$ cat config.mk
export PLATFORM = ihp-sg13g2
export DESIGN_NAME = mux_4_by_1_rr_arbiter
export DESIGN_NICKNAME = d
export VERILOG_FILES = /design/src/rtl/mux_arb_pkg.sv /design/src/rtl/mux_4_by_1_case_reg.sv /design/src/rtl/mux_4_by_1_rr_arbiter.sv
export SDC_FILE = /design/constraint.sdc
export NUM_CORES = 1
export LEC_CHECK = 0
export ABC_AREA = 1
export BUFFER_PORTS_ARGS = -buffer_cell sg13g2_buf_2
export CAP_MARGIN = 20
export CORE_MARGIN = 30
export CORE_UTILIZATION = 53
export CTS_CLUSTER_DIAMETER = 150
export CTS_CLUSTER_SIZE = 5
export DETAILED_ROUTE_END_ITERATION = 8
export GPL_ROUTABILITY_DRIVEN = 0
export HOLD_SLACK_MARGIN = 0.05
export PLACE_DENSITY_LB_ADDON = 0.3
export SYNTH_ARGS = -nofsm -noshare
export SYNTH_HDL_FRONTEND = slang
export SYNTH_SLANG_ARGS = --single-unit
$ cat constraint.sdc
create_clock -name clk -period 3.9 [get_ports clk]
set_input_delay 0.78 -clock clk [delete_from_list [all_inputs] [get_ports clk]]
set_output_delay 0.78 -clock clk [all_outputs]
set_load 0.02 [all_outputs]
$ cat src/rtl/mux_arb_pkg.sv
// Shared types, constants and the round-robin search helper for the
// four-requester mux select arbiter.
package mux_arb_pkg;

    localparam int NUM_REQ = 4;

    // IDLE: no current owner. LOCKED: the pointer names the current owner.
    typedef enum logic {
        IDLE   = 1'b0,
        LOCKED = 1'b1
    } state_t;

    typedef logic [1:0] idx_t;

    // Round-robin search. It returns the first requesting index found when
    // scanning start+1, start+2, start+3, start (mod 4), so 'start' is the
    // lowest-priority candidate. The loop runs from the farthest offset to
    // the nearest, so the nearest requesting index is the last one written.
    // If nothing is requesting, 'start' is returned; callers only use the
    // result when at least one request is set.
    function automatic idx_t rr_pick(input logic [NUM_REQ-1:0] req, input idx_t start);
        idx_t pick;
        idx_t cand;
        pick = start;
        for (int k = NUM_REQ; k >= 1; k--) begin
            cand = start + idx_t'(k);
            if (req[cand]) begin
                pick = cand;
            end
        end
        return pick;
    endfunction

endpackage

$ cat src/rtl/mux_4_by_1_case_reg.sv
// 4x1 data select followed by the output holding register with its
// valid/ready handshake. When load_i is set the selected word is captured.
// When the held word is accepted and nothing new is loaded, valid drops.
// The data and select values persist after acceptance.
module mux_4_by_1_case_reg
    import mux_arb_pkg::*;
#(
    parameter int DATA_W = 8
) (
    input  logic              clk,
    input  logic              rst,
    input  logic              load_i,
    input  logic [1:0]        sel_i,
    input  logic [DATA_W-1:0] in_1_i,
    input  logic [DATA_W-1:0] in_2_i,
    input  logic [DATA_W-1:0] in_3_i,
    input  logic [DATA_W-1:0] in_4_i,
    input  logic              ready_i,
    output logic [DATA_W-1:0] data_o,
    output logic [1:0]        sel_o,
    output logic              valid_o
);

    logic [DATA_W-1:0] mux_d;
    logic [DATA_W-1:0] data_q;
    idx_t              sel_q;
    logic              valid_q;

    // Combinational 4x1 word select driven by the arbiter's winner index.
    always_comb begin
        mux_d = '0;
        case (sel_i)
            2'd0:    mux_d = in_1_i;
            2'd1:    mux_d = in_2_i;
            2'd2:    mux_d = in_3_i;
            default: mux_d = in_4_i;
        endcase
    end

    // Output register. A load overrides a simultaneous accept, so
    // back-to-back beats see no bubble.
    always_ff @(posedge clk) begin
        if (rst) begin
            data_q  <= '0;
            sel_q   <= '0;
            valid_q <= 1'b0;
        end else if (load_i) begin
            data_q  <= mux_d;
            sel_q   <= sel_i;
            valid_q <= 1'b1;
        end else if (valid_q && ready_i) begin
            valid_q <= 1'b0;
        end
    end

    assign data_o  = data_q;
    assign sel_o   = sel_q;
    assign valid_o = valid_q;

endmodule

$ cat src/rtl/mux_4_by_1_rr_arbiter.sv
// Round-robin select controller for a shared 4x1 data mux, with burst lock.
// A requester that keeps requesting keeps the mux for up to MAX_HOLD
// consecutive beats. After that, the next requester in rotation takes over.
//
// Handshake: out_mux/sel_mux are valid while out_valid=1. A word transfers
// on a rising edge where out_valid=1 and out_ready=1. A new word is captured
// (gnt_mux nonzero) only when some request is set and the register is
// empty or being drained in the same cycle.
// Requesters see their grant combinationally in the capture cycle.
module mux_4_by_1_rr_arbiter
    import mux_arb_pkg::*;
#(
    parameter int DATA_W   = 8,
    parameter int MAX_HOLD = 4
) (
    input  logic              clk,
    input  logic              rst,
    input  logic [3:0]        req_mux,
    input  logic [DATA_W-1:0] in_mux_1,
    input  logic [DATA_W-1:0] in_mux_2,
    input  logic [DATA_W-1:0] in_mux_3,
    input  logic [DATA_W-1:0] in_mux_4,
    output logic [3:0]        gnt_mux,
    output logic [1:0]        sel_mux,
    output logic              out_valid,
    input  logic              out_ready,
    output logic [DATA_W-1:0] out_mux
);

    localparam logic [3:0] HOLD_MAX = 4'(MAX_HOLD);

    // The pointer is the last winner. While LOCKED it is also the owner.
    state_t     state_q, state_d;
    idx_t       ptr_q, ptr_d;
    logic [3:0] hold_q, hold_d;

    logic       can_take;
    logic       load;
    logic       keep_owner;
    idx_t       win;

    // The register can take a word when it is empty or being drained.
    // Reset blocks all grants.
    assign can_take = (!out_valid || out_ready) && !rst;
    assign load     = (|req_mux) && can_take;

    // The owner may continue its burst while it requests and has beats left.
    assign keep_owner = (state_q == LOCKED) && req_mux[ptr_q] && (hold_q < HOLD_MAX);

    // Pick the winner and compute the next arbitration state.
    always_comb begin
        state_d = state_q;
        ptr_d   = ptr_q;
        hold_d  = hold_q;
        win     = keep_owner ? ptr_q : rr_pick(req_mux, ptr_q);
        if (load) begin
            state_d = LOCKED;
            ptr_d   = win;
            // A fresh burst, including the owner re-winning an empty
            // rotation, restarts the count at one beat.
            hold_d  = keep_owner ? (hold_q + 4'd1) : 4'd1;
        end else if (can_take) begin
            // Capture was possible but nobody asked: release ownership and
            // keep the pointer so rotation continues from the last winner.
            state_d = IDLE;
        end
    end

    // Arbitration state. After reset the pointer is 3, so requester 1 is
    // searched first.
    always_ff @(posedge clk) begin
        if (rst) begin
            state_q <= IDLE;
            ptr_q   <= 2'd3;
            hold_q  <= 4'd0;
        end else begin
            state_q <= state_d;
            ptr_q   <= ptr_d;
            hold_q  <= hold_d;
        end
    end

    assign gnt_mux = load ? (4'b0001 << win) : 4'b0000;

    mux_4_by_1_case_reg #(
        .DATA_W (DATA_W)
    ) u_case_reg (
        .clk     (clk),
        .rst     (rst),
        .load_i  (load),
        .sel_i   (win),
        .in_1_i  (in_mux_1),
        .in_2_i  (in_mux_2),
        .in_3_i  (in_mux_3),
        .in_4_i  (in_mux_4),
        .ready_i (out_ready),
        .data_o  (out_mux),
        .sel_o   (sel_mux),
        .valid_o (out_valid)
    );

endmodule

### Word-level counts from Yosys, hierarchy flattened

Cells that the tools add are included.

| word-level totals | value |
|---|---|
| flip-flop bits (word level) | 18 |
| output and inout bits | 15 |

| cells by class | value |
|---|---|
| add/subtract/negate cells | 4 |
| order comparisons | 5 |
| equal/unequal tests | 2 |
| shift operators | 1 |
| mux-type cells | 19 |
| reduce and logical (&&, ||, !) cells | 12 |

Operator list:

| operator | count |
|---|---|
| $pmux W8 S3 | 1 |
| $lt A2 B3 Y1 const B | 4 |
| $bmux W1 S2 | 4 |
| $mux W1 | 8 |
| $mux W2 | 4 |
| $mux W4 | 2 |
| $logic_and A1 B1 Y1 | 5 |
| $add A2 B2 Y2 const B | 2 |
| $add A4 B1 Y4 const B | 1 |
| $lt A4 B3 Y1 const B | 1 |
| $reduce_bool A2 Y1 | 2 |
| $reduce_or A4 Y1 | 1 |
| $shl A1 B2 Y4 const A | 1 |
| $add A2 B1 Y2 const B | 1 |
| $eq A2 B1 Y1 const B | 1 |
| $eq A2 B2 Y1 const B | 1 |
| $logic_not A1 Y1 | 2 |
| $logic_not A2 Y1 | 1 |
| $logic_or A1 B1 Y1 | 1 |

### Depth between registers and ports, before layout

Gate-level depths: netlist (run 1).

| depth | value |
|---|---|
| word-level depth | 9 |
| mapped depth | 16 |
| gate-level depth less buffers | 15 |

### Cells and area by module

From an unflattened synthesis (run 1), not the netlist that was laid out.

| second synthesis, totals | value |
|---|---|
| cells, all modules | 178 |
| area total of the unflattened synthesis | 2286.1 um2 |

Modules (own cells, without submodules):

| module | instances | cells each | area an instance (um2) |
|---|---|---|---|
| mux_4_by_1_case_reg | 1 | 97 | 1279.2 |
| mux_4_by_1_rr_arbiter | 1 | 81 | 1007.0 |

### Least setup slack after synthesis (run 1)

Ideal clock, no wire load.

| timing path | value |
|---|---|
| path type | input port to output port |
| from | input req_mux[3] |
| to | output gnt_mux[1] |
| arrival time | 1.629 ns |
| setup slack | 1.491 ns |
| cell stages on the path | 10 |
| path buffers | 1 |
| cells stage by stage | nand2_1 nand2_1 nor2_1 nor2b_2 o21ai_1 nand3_1 nand2_2 buf_8 nand2_1 nor2_1 |

| between the ends | value |
|---|---|
| longest elaborated chain between the ends | 8 |

Ends and longest elaborated chain:

| item | line | source |
|---|---|---|
| start, declared | mux_4_by_1_rr_arbiter.sv:18 | `input logic [3:0] req_mux,` |
| $bmux W1 S2 | mux_arb_pkg.sv:27 | `if (req[cand]) begin` |
| $mux W1 (implied by the code) | mux_arb_pkg.sv:27 |  |
| $mux W2 (3 in a row) | mux_arb_pkg.sv:27 |  |
| $mux W2 | mux_4_by_1_rr_arbiter.sv:55 | `win = keep_owner ? ptr_q : rr_pick(req_mux, ptr_q);` |
| $shl A1 B2 Y4 | mux_4_by_1_rr_arbiter.sv:83 | `assign gnt_mux = load ? (4'b0001 << win) : 4'b0000;` |
| $mux W4 (*) | mux_4_by_1_rr_arbiter.sv:83 |  |
| end, declared | mux_4_by_1_rr_arbiter.sv:23 | `output logic [3:0] gnt_mux,` |

Every way passes the cells marked *; elsewhere a longest branch is shown, timed or not. The select of a mux whose other input is x is not followed.

### Worst setup path after layout (run 1)

| timing path | value |
|---|---|
| from | input req_mux[3] |
| to | output gnt_mux[2] |

Same word-level chain as after synthesis.

==> results.toml, run 1 <==
[run_status]
status = "finished clean"

[floorplanning]
nWellTaps = 0
rows = 17
fp.dieH_um = 127
dieArea_um2 = 16100
core_area_um2 = 4260
die_w_um = 127
pin_count = 54
start_util_pct = 55.7

[detailed_routing]
wl_metal4_um = 49
drt-initial-drc-count = 75
wl_per_cell_um = 22.8
drc = 0
wirelength_um = 5900
vias_per_cell = 5.13
num_vias = 1328
topRoutingLayerUsed = "Metal4"
wl_metal3_um = 2530
wl_metal2_um = 3320
first_pass_iters = 4
route.antenna.remaining_nets = 0

[grt]
grt_pass1_wl_um = 8910
grt_pass1_vias = 1406
grtUsageTotal_pct = 5.09
antenna_found_initial = 0
grt_max_degree = 9
gr-total-overflow = 0

[synth]
synth_largest_area_cell = "dfrbpq_1"
syn_inst = 179
netlist-cell-type-count = 26
netlist_top_cells_area = "dfrbpq_1, nand3_1, nand2_1"
ys_ff_latch = 17
ys_seq_area_share_pct = 35.1
synth-warning-count = 1
avgSynthCellArea_um2 = 13.2
mappedNetlistArea_um2 = 2370
yosys.area.top_type_share_pct = 35.1

[setup_path]
arrival_ns = 1.93
worst_setup_path_start_kind = "primary input"
rrSetupSlack_ns = 2.11
crit_path_end_kind = "primary output"
r2r_cells = 14
cp_max_fo = 8
worstPathRequired_ns = 3.12
critical_path_class = "primary input to primary output"

[sta]
worst_pin_slew_ns = 0.244
fin_worst_skew_ns = 0.00758
min_period_ns = 2.71
drv_fanout = 0
setup_viol = 0
setup_tns_ns = 0
hold_viol_final = 0
rsz0062_at_grt = "false"
drv_slew = 0
min_period_over_period_pct = 69.4
fmax_ghz = 0.369
slew_headroom_pct = 90.3

[pwr]
ir_worst_vdd_v = 0.00345
fin_total_pwr_w = 0.000852
p_per_area_nw_per_um2 = 289
p_leak_nw = 93.1

[cts]
cts_max_level = 2
clock-root-buffer = "buf_2"
cts_resized = 0
clkTransAtPathRegs_ns = 0.06
cts_hold_buf = 0
cts_tree = "built"
cts.sinks = 17
postCtsSetupBuffers = 0
cts_buffers = 5
clk_latency_ns = 0.19
cts_max_path_buffers = 2

[final_layout]
drive_gt1_share_pct = 27.8
fin_area_um2 = 2950
antenna_cells = 0
fin_nets = 297
fill_cells = 244
area_growth_pct = 24.3

[placed_design]
portBuffers = 53
dp_hpwl_um = 5130
placed_area_um2 = 2890

[flow_run]
maxCapViolCount = 0

[min_path]
worstHoldPathCells = 2
hold_path.class = "flip-flop to flip-flop"
[path summary, 6_finish.rpt]
path	startpoint	to
setup / recovery	req_mux[3]	gnt_mux[2]
setup reg to reg	ptr_q[0]	u_case_reg.data_o[7]
hold reg to reg	hold_q[0]	hold_q[0]
hold / removal	hold_q[0]	hold_q[0]
[synthesized netlist by cell type]
cell,number
buf_1,3
inv_1,7
a21oi_2,1
o21ai_1,3
inv_8,1
dfrbpq_1,17
buf_8,4
nand2_1,33
a21oi_1,12
nand2b_1,1
xor2_1,1
nand2_2,4
and2_1,3
or4_1,1
nor3_1,2
nor2b_1,14
tiehi,1
nor4_1,1
nor2_1,16
nor2_2,2
nor2b_2,6
a21o_1,8
buf_16,1
a22oi_1,1
xnor2_1,1
nand3_1,35
[area by class of cell]
| class | count | area, um^2 | area share, % |
|---|---|---|---|
| Clock inverter | 3 | 16.3 | 0.554 |
| Multi-Input combinational cell | 145 | 1310 | 44.6 |
| Timing Repair Buffer | 64 | 561 | 19.0 |
| Clock buffer | 5 | 45.4 | 1.54 |
| Sequential cell | 17 | 833 | 28.2 |
| Inverter | 8 | 56.2 | 1.91 |
| Tie cell | 17 | 123 | 4.18 |
[cells in the final DEF, fill, tap and decap left out, drive strengths merged]
cell type / synthesis / layout
nand3: 35 / 35
xnor2: 1 / 1
nor3: 2 / 2
dfrbpq: 17 / 17
a21o: 8 / 8
nor4: 1 / 1
tiehi: 1 / 17
nor2: 18 / 18
inv: 8 / 11
buf: 8 / 69
and2: 3 / 3
a22oi: 1 / 1
nand2: 37 / 37
or4: 1 / 1
xor2: 1 / 1
o21ai: 3 / 3
nand2b: 1 / 1
a21oi: 13 / 13
nor2b: 20 / 20
[logic make-up after synthesis]
family | synth area share, %
AO/OA/AOI/OAI | 11.1
XOR/XNOR | 1.22
buffers and inverters | 9.18
flip-flops | 35.1
other | 0.306
AND/OR/NAND/NOR | 43.1
[critical path, cell delays in order]
cell,delay (ns)
buf_2,0.06
nand2_1,0.05
nand2_1,0.08
nor2_1,0.08
nor2b_2,0.05
o21ai_1,0.09
nand2_1,0.12
nand2_1,0.06
nand2_2,0.11
buf_1,0.18
nor2_1,0.12
buf_2,0.13
[flip-flops by register name, summed over array words and instances, names as in the netlist]
name,flops
u_case_reg.data_o,8
state_q,1
u_case_reg.valid_o,1
u_case_reg.sel_o,2
hold_q,3
ptr_q,2
[power by group]
part | internal [W] | switching [W]
combinational | 0.000167 | 0.000290
clock | 0.0000278 | 0.0000436
sequential | 0.000301 | 0.0000219
total | 0.000496 | 0.000356
[metal layers]
layer | track usage [%] | vias to the layer above
Metal4 | 0 | 0
Metal2 | 13.1 | 569
Metal1 | - | 746
Metal5 | 0 | -
Metal3 | 7.82 | 13
[metrics by stage]
| step | cells | util [%] | hold slack (ns) | setup WS [ns] |
|---|---|---|---|---|
| final | 259 | 69.3 | 0.320 | 1.19 |
| after global routing | 259 | 69.3 | 0.340 | 1.10 |
| after CTS | 259 | 69.3 | 0.323 | 1.22 |
| after detailed placement | 251 | 67.8 | 0.306 | 1.24 |
| after global placement | 251 | 67.8 | 0.296 | 1.27 |
| after floorplan | 195 | - | 0.273 | 1.49 |
(Power assumes the default switching activity.)
==> inputs of run 2 (changes only) <==
--- a/config.mk
+++ b/config.mk
@@ -5,9 +5,10 @@
 export SDC_FILE = /design/constraint.sdc
 export NUM_CORES = 1
 export LEC_CHECK = 0
-export ABC_AREA = 1
+export ABC_AREA = 0
 export BUFFER_PORTS_ARGS = -buffer_cell sg13g2_buf_2
 export CAP_MARGIN = 20
+export CORE_ASPECT_RATIO = 0.8
 export CORE_MARGIN = 30
 export CORE_UTILIZATION = 53
 export CTS_CLUSTER_DIAMETER = 150
==> constraint.sdc (replaced) <==
create_clock -name clk -period 2.8 [get_ports clk]
set_input_delay 0.56 -clock clk [delete_from_list [all_inputs] [get_ports clk]]
set_output_delay 0.56 -clock clk [all_outputs]
set_load 0.02 [all_outputs]
==> results.toml, run 2 <==
[grt]
grt_pass1_vias = 1843
grt_max_degree = 9
gr-total-overflow = 0
antenna_found_initial = 0
grtUsageTotal_pct = 5.72
grt_pass1_wl_um = 11600

[setup_path]
worst_setup_path_start_kind = "primary input"
critPathMaxStageDelay_ns = 0.28
crit_end = "gnt_mux[3]"
rrSetupSlack_ns = 0.97
arrival_ns = 1.77
r2r_start = "ptr_q[0]"
r2r-end = "hold_q[2]"
critical_path_class = "primary input to primary output"
path_cells = "buf_2 -> buf_1 -> o21ai_1 -> nand3_1 -> a221oi_1 -> o21ai_1 -> nor2_1 -> buf_2"
cp_max_fo = 7
crit_path_top_delay_cell = "a221oi_1"
worstPathRequired_ns = 2.24
crit_path_end_kind = "primary output"
critPathLaunch = "req_mux[1]"
r2r_cells = 9

[synth]
mappedNetlistArea_um2 = 2890
synth-warning-count = 1
ys_ff_latch = 17
yosys.area.top_type_share_pct = 28.9
avgSynthCellArea_um2 = 13.3
yosysMostFrequentCell = "a21oi_1"
synth_ff_type = "dfrbpq_1"
synth_largest_area_cell = "dfrbpq_1"
synthTopCellsByCount = "a21oi_1, and2_1, a221oi_1, dfrbpq_1, nand2_1"
ys_seq_area_share_pct = 28.9
netlist-cell-type-count = 28
syn_inst = 217
netlist_top_cells_area = "dfrbpq_1, a221oi_1, mux2_1"

[floorplanning]
start_util_pct = 54.7
fp.dieH_um = 126
die_w_um = 143
core_area_um2 = 5270
pin_count = 54
nWellTaps = 0
rows = 17
dieArea_um2 = 18000

[sta]
fin_worst_skew_ns = 0.00598
worst_pin_slew_ns = 0.340
min_period_over_period_pct = 83.2
rsz0062_at_grt = "false"
setup_tns_ns = 0
drv_slew = 0
fmax_ghz = 0.429
setup_viol = 0
slew_headroom_pct = 86.4
hold_viol_final = 0
min_period_ns = 2.33
drv_fanout = 0

[cts]
cts_hold_buf = 0
cts_resized = 0
clkTransAtPathRegs_ns = 0.04
cts_tree = "built"
clock-root-buffer = "buf_4"
cts_max_level = 2
clk_latency_ns = 0.19
cts_max_path_buffers = 2
postCtsSetupBuffers = 0
cts.sinks = 17
cts_buffers = 5

[placed_design]
dp_hpwl_um = 6260
portBuffers = 53
dpl.cell_count = 289

[detailed_routing]
wl_metal3_um = 3450
wirelength_um = 7600
wl_metal4_um = 275
route.antenna.remaining_nets = 0
topRoutingLayerUsed = "Metal4"
vias_per_cell = 6.00
drc = 0
wl_metal2_um = 3870
num_vias = 1782
drt-initial-drc-count = 142
first_pass_iters = 4
wl_per_cell_um = 25.6

[min_path]
worstHoldPathCells = 2
hold_path.class = "flip-flop to flip-flop"

[flow_run]
maxCapViolCount = 0

[pwr]
p_leak_nw = 123
ir_worst_vdd_v = 0.00339
p_per_area_nw_per_um2 = 225

[final_layout]
drive_gt1_share_pct = 20.2
fin_cells = 297
antenna_cells = 0
fin_nets = 335
final_cell_mix = "buf_2, buf_1, a21oi_1, and2_1"
area_growth_pct = 23.1
largest_reg_flops = 8
final_common_cell = "buf_2"

[run_status]
status = "finished clean"
## run 2: cell types whose count changed after synthesis, sizes merged, moves of 6 or more
cell,before,now
nand2,37,15
and2,3,18
a22oi,1,8
a221oi,0,17
nor4,1,10
nor2b,20,14
buf,8,19
nand3,35,4
a21oi,13,20
nor2,18,5
mux2,0,11
o21ai,3,14
## run 2: report_power, final
group / internal [W] / total [W] / switching, W
Sequential: 0.000371 / 0.000389 / 0.0000176
Combinational: 0.000123 / 0.000277 / 0.000154
Clock: 0.0000689 / 0.000135 / 0.0000662
## run 2: worst min-delay path by stage
stage / endpoint / slack (ns) / start
after floorplan: hold_q[2] / 0.27 / hold_q[2]
after global placement: hold_q[2] / 0.29 / hold_q[2]
after detailed placement: hold_q[2] / 0.30 / hold_q[2]
after CTS: hold_q[2] / 0.31 / hold_q[2]
after global routing: hold_q[2] / 0.33 / hold_q[2]
final: hold_q[2] / 0.31 / hold_q[2]
## run 2: final cells by class
type | count | area [um^2]
Multi-Input combinational cell | 168 | 1800
Fill cell | 300 | 1720
Sequential cell | 17 | 833
Timing Repair Buffer | 75 | 640
Tie cell | 17 | 123
Clock buffer | 5 | 72.6
Inverter | 12 | 65.3
Clock inverter | 3 | 16.3
## run 2: cell families (layout without fill, tap and decap cells)
logic type	count (synthesis)	in the layout	synth area share, %
flops	17	17	28.9
mux	11	11	6.91
compound gates	70	70	27.3
buf+inv	31	95	8.42
simple gates	87	87	28.3
other cells	1	17	0.251
## run 2: layer usage
| layer | vias to the layer above | global-route usage, % |
|---|---|---|
| Metal1 | 940 | - |
| Metal2 | 785 | 13.6 |
| Metal3 | 57 | 9.65 |
| Metal4 | 0 | 0 |
| Metal5 | - | 0 |
## run 2: stage by stage
step | worst slack, ns | cell area, um^2 | util [%] | power, W | hold slack, ns
5_1_grt | 0.388 | 3550 | 67.4 | 0.000838 | 0.327
6_report | 0.470 | 3550 | 67.4 | 0.000801 | 0.307
2_1_floorplan | 0.549 | 3000 | - | 0.000582 | 0.273
4_1_cts | 0.497 | 3550 | 67.4 | 0.000803 | 0.308
3_5_place_dp | 0.541 | 3470 | 65.7 | 0.000668 | 0.296
3_3_place_gp | 0.615 | 3470 | 65.7 | 0.000661 | 0.287
## run 2: critical path, delay by kind of cell
kind                   cells  cell delay (ns)
buffers and inverters      3             0.32
AOI/OAI and AO/OA          3             0.67
and+or+nand+nor            2             0.21
==> inputs of run 3 (changes only) <==
--- a/config.mk
+++ b/config.mk
@@ -10,7 +10,7 @@
 export CAP_MARGIN = 20
 export CORE_ASPECT_RATIO = 0.8
 export CORE_MARGIN = 30
-export CORE_UTILIZATION = 53
+export CORE_UTILIZATION = 48
 export CTS_CLUSTER_DIAMETER = 150
 export CTS_CLUSTER_SIZE = 5
 export DETAILED_ROUTE_END_ITERATION = 8
==> constraint.sdc (replaced) <==
create_clock -name clk -period 1.95 [get_ports clk]
set_input_delay 0.39 -clock clk [delete_from_list [all_inputs] [get_ports clk]]
set_output_delay 0.39 -clock clk [all_outputs]
set_load 0.02 [all_outputs]
==> results.toml, run 3 (synthesis gave the netlist of run 2 again) <==
[detailed_routing]
vias_per_cell = 5.82
drt-initial-drc-count = 99
num_vias = 1757
wl_metal3_um = 3590
wirelength_um = 7430
first_pass_iters = 4
wl_metal2_um = 3700
wl_metal4_um = 149
route.antenna.remaining_nets = 0
drc = 0
wl_per_cell_um = 24.6

[min_path]
holdPathEnd = "hold_q[2]"
worstHoldPathCells = 2
hold_path.class = "flip-flop to flip-flop"
min_from = "hold_q[2]"

[cts]
cts_max_level = 2
cts_resized = 0
postCtsSetupBuffers = 0
cts_hold_buf = 0
clock-root-buffer = "buf_4"
cts_max_path_buffers = 2
clk_latency_ns = 0.19
cts_tree = "built"
clkTransAtPathRegs_ns = 0.04
cts_buffers = 5
cts.sinks = 17

[floorplanning]
die_w_um = 147
start_util_pct = 49.1
nWellTaps = 0
fp.dieH_um = 129
rows = 18
pin_count = 54
core_area_um2 = 5880
dieArea_um2 = 19000

[sta]
setup_viol = 0
min_period_ns = 1.77
setup_slack_ns = 0.180
min_period_over_period_pct = 90.8
drv_slew = 0
rsz0062_at_grt = "false"
setup_tns_ns = 0
fin_worst_skew_ns = 0.00241
whs_ns = 0.298
hold_viol_final = 0
slew_headroom_pct = 85.8
drv_fanout = 0
worst_pin_slew_ns = 0.355
fmax_ghz = 0.565

[pwr]
combPwrFrac_pct = 34.8
p_per_area_nw_per_um2 = 319
p_int_w = 0.000812
p_seq_share_pct = 48.7
power_switching_w = 0.000333
power_frac_clock_pct = 16.5
p_leak_nw = 157
p_sw_share_pct = 29.1
ir_worst_vdd_v = 0.00256

[final_layout]
multi_input_area_um2 = 1800
largest_reg_flops = 8
fin_nets = 340
area_growth_pct = 24.4
final_common_cell = "buf_2"
fin_util_pct = 61.1
fill_cells = 340
drive_gt1_share_pct = 19.9
seqCellArea_um2 = 833
antenna_cells = 0
final_cell_mix = "buf_2, buf_1, a21oi_1, and2_1"

[setup_path]
r2r_cells = 8
cp_max_fo = 8
worstPathRequired_ns = 1.56
crit_path_top_delay_cell = "dfrbpq_1"
r2r_start = "ptr_q[1]"
arrival_ns = 1.38
critPathMaxStageDelay_ns = 0.26
critical_path_class = "flip-flop to primary output"
crit_top_cell = "nand4_1"
crit_path_end_kind = "primary output"
worst_setup_path_start_kind = "flip-flop"
r2r-end = "u_case_reg.data_o[5]"
critPathTopFamily = "simple AND/OR/NAND/NOR gates"
rrSetupSlack_ns = 0.43
critPathBufInv = 3
path_cells = "inv_1 -> buf_1 -> nand4_1 -> nand4_1 -> a21oi_2 -> nor2b_1 -> buf_2"
cp_num_cells = 7

[placed_design]
dp_hpwl_um = 6220
portBuffers = 53
dpl_worst_slack_ns = 0.218

[grt]
gr-total-overflow = 0
grtUsageTotal_pct = 5.24
grt_pass1_vias = 1822
antenna_found_initial = 0
grt_max_degree = 9
grt_pass1_wl_um = 11200

[run_status]
status = "finished clean"

[flow_run]
maxCapViolCount = 0
## run 3: cell count changes in the layout (fill, tap and decap cells not counted)
| cell | change |
|---|---|
| buf_1 | +5 |
## run 3: area by class of cell
cell class | instances | area share, %
clock buffer | 5 | 2.02
clock inverter | 3 | 0.455
inverter | 12 | 1.82
multi-input combinational | 168 | 50.2
sequential | 17 | 23.2
tie | 17 | 3.44
timing repair buffer | 80 | 18.8
## run 3: power by group through the flow
stage          Sequential [W]  Combinational (W)  Clock [W]
6_report             0.000558           0.000399   0.000188
5_1_grt              0.000562           0.000437   0.000207
4_1_cts              0.000557           0.000402   0.000194
3_5_place_dp         0.000563           0.000400          0
3_3_place_gp         0.000562           0.000395          0
2_1_floorplan        0.000579           0.000256          0
## run 3: how the worst max path moves through the flow
stage | start | endpoint | slack [ns]
2_1_floorplan | req_mux[0] | gnt_mux[1] | 0.04
3_3_place_gp | req_mux[3] | gnt_mux[2] | 0.25
3_5_place_dp | req_mux[3] | gnt_mux[2] | 0.22
4_1_cts | ptr_q[1] | gnt_mux[2] | 0.18
5_1_grt | ptr_q[1] | gnt_mux[2] | 0.03
6_report | ptr_q[1] | gnt_mux[0] | 0.18
## run 3: metal layers
metal	share of wire [%]	global-route usage [%]
Metal2	50	12.4
Metal5	0	0
Metal4	2.0	0
Metal3	48	9.02
## run 3: worst reg2reg max path, stage by stage (launching register included)
cell	delay [ns]
dfrbpq_1	0.26
inv_1	0.11
buf_1	0.13
nand4_1	0.06
nand4_1	0.16
a21oi_2	0.20
buf_1	0.19
mux2_1	0.19
a21o_1	0.12
## run 3: per-stage QoR
stage	total power, W	std cells	instance area (um^2)
final	0.00115	302	3590
after global routing	0.00121	302	3590
after CTS	0.00115	302	3590
after detailed placement	0.000962	294	3500
after global placement	0.000957	294	3500
after floorplan	0.000835	233	3000
